**src/rtl/vga_sync_module.sv**
```systemverilog
// 640x480@60 raster timing generator: free-running pixel/line counters decoded
// into registered, mutually aligned sync, visible-area, coordinate and frame-start outputs.
module vga_sync_module #(
  parameter int H_VISIBLE = 640,
  parameter int H_FRONT   = 16,
  parameter int H_SYNC    = 96,
  parameter int H_BACK    = 48,
  parameter int V_VISIBLE = 480,
  parameter int V_FRONT   = 10,
  parameter int V_SYNC    = 2,
  parameter int V_BACK    = 33
) (
  input  logic       clk_25MHz,
  input  logic       rst_n,
  output logic       hsync,
  output logic       vsync,
  output logic       video_on,
  output logic [9:0] pixel_x,
  output logic [9:0] pixel_y,
  output logic       frame_start
);

  localparam int H_TOTAL = H_VISIBLE + H_FRONT + H_SYNC + H_BACK;
  localparam int V_TOTAL = V_VISIBLE + V_FRONT + V_SYNC + V_BACK;

  localparam logic [9:0] H_LAST   = 10'(H_TOTAL - 1);
  localparam logic [9:0] V_LAST   = 10'(V_TOTAL - 1);
  localparam logic [9:0] H_VIS    = 10'(H_VISIBLE);
  localparam logic [9:0] V_VIS    = 10'(V_VISIBLE);
  localparam logic [9:0] HS_START = 10'(H_VISIBLE + H_FRONT);
  localparam logic [9:0] HS_END   = 10'(H_VISIBLE + H_FRONT + H_SYNC);
  localparam logic [9:0] VS_START = 10'(V_VISIBLE + V_FRONT);
  localparam logic [9:0] VS_END   = 10'(V_VISIBLE + V_FRONT + V_SYNC);

  logic [9:0] r_h_cnt_p0;
  logic [9:0] r_v_cnt_p0;

  logic       w_h_wrap;
  logic       w_v_wrap;
  logic       w_hsync_n;
  logic       w_vsync_n;
  logic       w_vis;
  logic       w_fs;

  logic       r_hsync_p1;
  logic       r_vsync_p1;
  logic       r_vis_p1;
  logic       r_fs_p1;
  logic [9:0] r_x_p1;
  logic [9:0] r_y_p1;

  assign w_h_wrap = (r_h_cnt_p0 == H_LAST);
  assign w_v_wrap = (r_v_cnt_p0 == V_LAST);

  // Stage p0: raster position counters
  always_ff @(posedge clk_25MHz or negedge rst_n) begin
    if (!rst_n) begin
      r_h_cnt_p0 <= '0;
      r_v_cnt_p0 <= '0;
    end else begin
      if (w_h_wrap) begin
        r_h_cnt_p0 <= '0;
        r_v_cnt_p0 <= w_v_wrap ? 10'd0 : r_v_cnt_p0 + 10'd1;
      end else begin
        r_h_cnt_p0 <= r_h_cnt_p0 + 10'd1;
      end
    end
  end

  assign w_hsync_n = !((r_h_cnt_p0 >= HS_START) && (r_h_cnt_p0 < HS_END));
  assign w_vsync_n = !((r_v_cnt_p0 >= VS_START) && (r_v_cnt_p0 < VS_END));
  assign w_vis     = (r_h_cnt_p0 < H_VIS) && (r_v_cnt_p0 < V_VIS);
  assign w_fs      = (r_h_cnt_p0 == 10'd0) && (r_v_cnt_p0 == 10'd0);

  // Stage p1: registered decode, all outputs describe the same (x, y)
  always_ff @(posedge clk_25MHz or negedge rst_n) begin
    if (!rst_n) begin
      r_hsync_p1 <= 1'b1;
      r_vsync_p1 <= 1'b1;
      r_vis_p1   <= 1'b0;
      r_fs_p1    <= 1'b0;
      r_x_p1     <= '0;
      r_y_p1     <= '0;
    end else begin
      r_hsync_p1 <= w_hsync_n;
      r_vsync_p1 <= w_vsync_n;
      r_vis_p1   <= w_vis;
      r_fs_p1    <= w_fs;
      r_x_p1     <= r_h_cnt_p0;
      r_y_p1     <= r_v_cnt_p0;
    end
  end

  assign hsync       = r_hsync_p1;
  assign vsync       = r_vsync_p1;
  assign video_on    = r_vis_p1;
  assign frame_start = r_fs_p1;
  assign pixel_x     = r_x_p1;
  assign pixel_y     = r_y_p1;

endmodule

```
**config.mk**
```make
export PLATFORM = asap7
export DESIGN_NAME = vga_sync_module
export DESIGN_NICKNAME = d
export VERILOG_FILES = /design/src/rtl/vga_sync_module.sv
export SDC_FILE = /design/constraint.sdc
export NUM_CORES = 1
export LEC_CHECK = 0
export BUFFER_PORTS_ARGS = -buffer_cell BUFx2_ASAP7_75t_R
export CAP_MARGIN = 30
export CORE_MARGIN = 2
export CORE_UTILIZATION = 45
export CORNER = TC
export CTS_BUF_LIST = BUFx8_ASAP7_75t_R
export DETAILED_ROUTE_END_ITERATION = 16
export PLACE_DENSITY = 0.66
export SYNTH_ARGS = -nofsm -noshare
export SYNTH_HDL_FRONTEND = slang
export SYNTH_SLANG_ARGS = --single-unit
export TNS_END_PERCENT = 1
```
**constraint.sdc**
```tcl
# times in ps, capacitances in fF
create_clock -name clk_25MHz -period 480 [get_ports clk_25MHz]
set_input_delay 96 -clock clk_25MHz [delete_from_list [all_inputs] [get_ports clk_25MHz]]
set_output_delay 96 -clock clk_25MHz [all_outputs]
set_load 2 [all_outputs]
```
==> flow_summary.ini, run 1 <==
[clock_network]
ctsHoldBuffers = 0
cts_buffer_depth = 2
clkTransAtPathRegs_ps = 16
cts_post_setup_buffers_inserted = 0
clkSinkCount = 44
htreeDepth = 2
clkLatencyLatePin_ps = 48
root_buffer = BUFx8
numCtsBuffers = 5
cts_tree = built
post_cts_resized = 0

[place]
hpwl_um = 306
place_ws_ps = 149
dp_cells = 286
portBuffers = 25
place.gp.congestion = 0.531

[global_route]
grt_pass1_wl_um = 708
grt_pass1_vias = 1468
grt-ovfl-total = 0
grt_max_degree = 45
grt_use_total_pct = 3.93

[die]
dieHeight_um = 11.8
dieWidth_um = 11.8
die_area_um2 = 139
start_util_pct = 46.7
io_pins = 26
coreArea_um2 = 58.4
rows = 28

[synthesis]
synth_common_cells = 47 x INVx1, 44 x DFFASRHQNx1, 9 x AO21x1, 9 x OR3x1
seq_area_frac_synth_pct = 61.2
netlist_instances = 170
synthTopCellsByArea = DFFASRHQNx1 61%, INVx1 7.5%, XNOR2x2 3.5%, AO21x1 2.9%, OR3x1 2.9%
synth_top_cell_by_area = DFFASRHQNx1
synthArstFlopShare_pct = 100
yosysWarnings = 1
synth_compound_area_share_pct = 6.80
avgSynthCellArea_um2 = 0.160
synthXorXnorAreaFrac_pct = 5.41
synthSimpleGateAreaFrac_pct = 16.4
synth_top_area_share_pct = 61.2
synth_comb_area_leader = simple AND/OR/NAND/NOR gates
synth_ff_type = DFFASRHQNx1
ys_types = 25
synth.most_common_cell = INVx1
syn_area_um2 = 27.2
synth_fa_ha_area_share_pct = 0
ys_ff_latch = 44

[cells_and_area]
syn2layout_area_growth_pct = 21.5
fin_nets = 239
drive_gt1_share_pct = 20.2
antennaDiodeCount = 0
fill_cells = 335
multi_input_area_um2 = 7.80
seq_area_um2 = 16.7
fin_cells = 294
fin_util_pct = 56.7

[critical_path]
arrival_ps = 362
r2r-start = r_h_cnt_p0[0]
cp_max_fo = 14
critical_path.cell_chain = OR5x1, OR4x1, OR4x1, XNOR2x2
slowest_stage = OR4x1
critPathLaunchType = register
crit_type = register to register
cp-startpoint = r_h_cnt_p0[0]
cp_top_family = simple AND/OR/NAND/NOR gates
crit_buf_inv = 0
endpoint_kind = register
worst_path_most_repeated_cell = OR4x1
max_stage_delay_ps = 86
crit_required_ps = 511

[route]
ant_nets = 0
drt-total-wl_um = 413
dr.pass1.iters = 3
drc = 0
vias = 1589
wl_per_cell_um = 1.40
drtIter0Drc = 38
viasPerCell = 5.40

[timing]
rsz0062_at_grt = false
period_needed_ps = 331
clock_skew_ps = 2.21
whs_ps = 61.6
tightest_slew_ps = 190
setup_viol = 0
slew_viol_final = 0
hold_viol = 0
fin_crit_sh_pct = 69.0
setup_slack_ps = 149
fmax_ghz = 3.02
max_slew_margin_pct = 40.6
setup_tns_ps = 0

[hold_path]
worstHoldStart = r_h_cnt_p0[0]
hold_class = register to register

[run]
max_cap_viol_count = 0

[power]
power_density_mw_per_mm2 = 4510
p_leak_nw = 22.5
vdd_drop_max_mv = 1.30

[status]
status = complete, no violations
-- through the flow --
step / total power [mW] / area [µm²]
2_1_floorplan: 0.0691 / 29.1
3_3_place_gp: 0.0712 / 31.9
3_5_place_dp: 0.0712 / 31.9
4_1_cts: 0.150 / 33.1
5_1_grt: 0.154 / 33.1
6_report: 0.149 / 33.1
-- metal layers --
metal	global-route usage, %	vias to the layer above	wire length [µm]
M7	0	-	0
M6	0	0	0
M5	1.82	0	14
M4	1.37	17	32
M3	7.14	64	198
M2	9.04	890	168
M1	-	618	-
-- area by class of cell --
| class | count | share of cell area (%) |
|---|---|---|
| Clock buffer | 6 | 3.17 |
| Clock inverter | 2 | 0.396 |
| Inverter | 47 | 6.21 |
| Multi-Input combinational cell | 70 | 23.6 |
| Sequential cell | 44 | 50.4 |
| Tap cell | 56 | 4.93 |
| Tie cell | 44 | 5.81 |
| Timing Repair Buffer | 25 | 5.51 |
-- where the power goes --
group          switching [mW]  total (mW)  leakage [nW]  internal (mW)
sequential                  0      0.0650          6.74         0.0650
combinational         0.00451     0.00464          14.2       0.000117
clock                  0.0357      0.0796          1.56         0.0439
total                  0.0402       0.149          22.5          0.109
-- cell families (layout without fill, tap and decap cells) --
logic type | count (synthesis) | count (layout)
other | 1 | 44
and+or+nand+nor | 44 | 44
AOI/OAI and AO/OA | 17 | 17
DFF | 44 | 44
buffers and inverters | 55 | 80
xor gates and xnor gates | 9 | 9
-- sequential cells by signal, indices dropped and copies added, names as in the netlist --
signal	cells
video_on	1
hsync	1
r_v_cnt_p0	10
pixel_y	10
frame_start	1
pixel_x	10
r_h_cnt_p0	10
vsync	1
-- cell usage in the layout (no fill, tap or decap), types with 5 or more instances in the layout --
cell and n:
INVx1 48, DFFASRHQNx1 44, TIEHIx1 44, BUFx2 25, AO21x1 9, OR3x1 9
OR4x1 7, OR5x1 6, XNOR2x2 6, BUFx8 6, AND3x1 5
-- worst paths after layout --
path                       cells past startpoint  slack, ps            end
hold / removal                                 0         62  r_h_cnt_p0[0]
setup / recovery                               4        149  r_v_cnt_p0[7]
hold reg to reg                                0         62  r_h_cnt_p0[0]
max in group asynchronous                      1        316          vsync
min in group asynchronous                      1         82     pixel_x[7]
setup reg to reg                               4        149  r_v_cnt_p0[7]
Note: power is estimated with default switching activity, not from simulation.
==> run 2: changes to the inputs <==
--- a/config.mk
+++ b/config.mk
@@ -12,7 +12,7 @@
 export CORNER = TC
 export CTS_BUF_LIST = BUFx8_ASAP7_75t_R
 export DETAILED_ROUTE_END_ITERATION = 16
-export PLACE_DENSITY = 0.66
+export PLACE_DENSITY = 0.68
 export SYNTH_ARGS = -nofsm -noshare
 export SYNTH_HDL_FRONTEND = slang
 export SYNTH_SLANG_ARGS = --single-unit
==> constraint.sdc (replaced) <==
# times in ps, capacitances in fF
create_clock -name clk_25MHz -period 300 [get_ports clk_25MHz]
set_input_delay 60 -clock clk_25MHz [delete_from_list [all_inputs] [get_ports clk_25MHz]]
set_output_delay 60 -clock clk_25MHz [all_outputs]
set_load 2 [all_outputs]
==> run 2 against run 1 <==
Net effect: maximum frequency is 15% higher; critical path depth grew 1; largest power group unchanged; worst setup slack worse by 140 ps; flip-flop and latch count is the same; die area is the same.
==> flow_summary.ini, run 2 (same netlist as run 1, synthesis figures left out) <==
[status]
status = complete, no violations

[route]
vias = 1614
drt-m2-wl_um = 157
drt-total-wl_um = 421
drc = 0
m3WireLength_um = 207
dr.pass1.iters = 4
wl_per_cell_um = 1.37
viasPerCell = 5.24
ant_nets = 0
drtIter0Drc = 51
dr_wl_m4_um = 41

[cells_and_area]
fin_nets = 254
drive_gt1_share_pct = 25.0
mostFrequentLayoutCell = INVx1
fin_cells = 308
fin_area_um2 = 34.2
fin_util_pct = 58.6
antennaDiodeCount = 0
final_cell_mix = 48 x INVx1, 44 x DFFASRHQNx1, 44 x TIEHIx1, 25 x BUFx2, 15 x BUFx3
syn2layout_area_growth_pct = 25.6

[critical_path]
r2r_end = r_v_cnt_p0[2]
endpoint_kind = register
critical_path.cell_chain = OR5x1, OR4x2, BUFx3, OR3x1, OAI21x1
cp-endpoint = r_v_cnt_p0[2]
arrival_ps = 316
critPathLaunchType = register
cp-startpoint = r_h_cnt_p0[3]
max_stage_delay_ps = 66
slowest_stage = OR5x1
crit_cells = 5
crit_type = register to register
crit_buf_inv = 1
rr_worst_depth = 5
cp_max_fo = 8
r2r_slack_ps = 13
crit_required_ps = 330
r2r-start = r_h_cnt_p0[3]
cp_top_family = simple AND/OR/NAND/NOR gates

[timing]
period_needed_ps = 287
hold_viol = 0
setup_slack_ps = 13.3
fmax_ghz = 3.49
setup_viol = 0
rsz0062_at_grt = false
fin_crit_sh_pct = 95.6
setup_tns_ps = 0
slew_viol_final = 0
max_slew_margin_pct = 74.0
tightest_slew_ps = 83.1
clock_skew_ps = 2.27

[clock_network]
cts_tree = built
clkLatencyLatePin_ps = 48
root_buffer = BUFx8
clkSinkCount = 44
numCtsBuffers = 5
cts_post_setup_buffers_inserted = 0
htreeDepth = 2
clkTransAtPathRegs_ps = 16
ctsHoldBuffers = 0
cts_buffer_depth = 2

[power]
power_density_mw_per_mm2 = 6500
p_leak_nw = 25.2
vdd_drop_max_mv = 2.62

[hold_path]
hold_class = primary input to asynchronous set/reset pin

[place]
portBuffers = 25
place_ws_ps = 8.14
dpl-instance-area_um2 = 33.2
hpwl_um = 329
place.gp.congestion = 0.538
dp_cells = 301

[die]
io_pins = 26
die_area_um2 = 139
start_util_pct = 46.7
dieHeight_um = 11.8
rows = 28
dieWidth_um = 11.8
coreArea_um2 = 58.4

[global_route]
grt_pass1_vias = 1557
grt_pass1_wl_um = 713
grt_max_degree = 27
grt-ovfl-total = 0
grt_use_total_pct = 3.96

[run]
max_cap_viol_count = 0
-- run 2: cell count changes in the layout (fill, tap and decap cells not counted), sizes merged --
| cell | previous run | this run |
|---|---|---|
| BUF | 31 | 45 |
-- run 2: final cells by class --
class                   count  area, µm²
tie cells                  44       1.92
flip-flops and latches     44       16.7
clock buffers               5      0.875
repair buffers             40       3.13
multi-input cells          70       7.81
fillers                   308       24.2
clock inverters             2      0.102
well taps                  56       1.63
inverters                  47       2.06
-- run 2: metrics by stage --
| stage | hold WS, ps | power [mW] |
|---|---|---|
| 4_1_cts | 21.3 | 0.224 |
| 3_5_place_dp | 65.2 | 0.114 |
| 3_3_place_gp | 65.5 | 0.114 |
| 2_1_floorplan | 33.3 | 0.110 |
| 5_1_grt | 22.0 | 0.230 |
| 6_report | 21.0 | 0.222 |
-- run 2: how the worst min path moves through the flow --
stage                   to  cells after the start  slack (ps)
2_1_floorplan        hsync                      0          33
3_5_place_dp    pixel_y[8]                      1          65
3_3_place_gp    pixel_y[8]                      1          65
5_1_grt        frame_start                      1          22
4_1_cts         pixel_x[9]                      1          21
6_report        pixel_x[9]                      1          21
-- run 2: report_power, final --
part | switching [mW] | total (mW) | internal [mW]
Sequential | 0 | 0.104 | 0.104
Combinational | 0.00724 | 0.00770 | 0.000441
Clock | 0.0523 | 0.111 | 0.0583
-- run 2: what timing repair did --
item | CTS | global route
endpoints found under the hold margin | 0 | 0
gates resized for setup | 0 | 1
setup endpoints to repair | 0 | 1
-- run 2: per-layer routing --
| layer | up-vias | global-route usage, % | part of all wire, % |
|---|---|---|---|
| M7 | - | 0 | 0 |
| M6 | 0 | 0 | 0 |
| M5 | 0 | 1.61 | 3.6 |
| M4 | 15 | 1.54 | 9.7 |
| M3 | 75 | 7.72 | 49 |
| M2 | 877 | 8.55 | 37 |
| M1 | 647 | - | - |
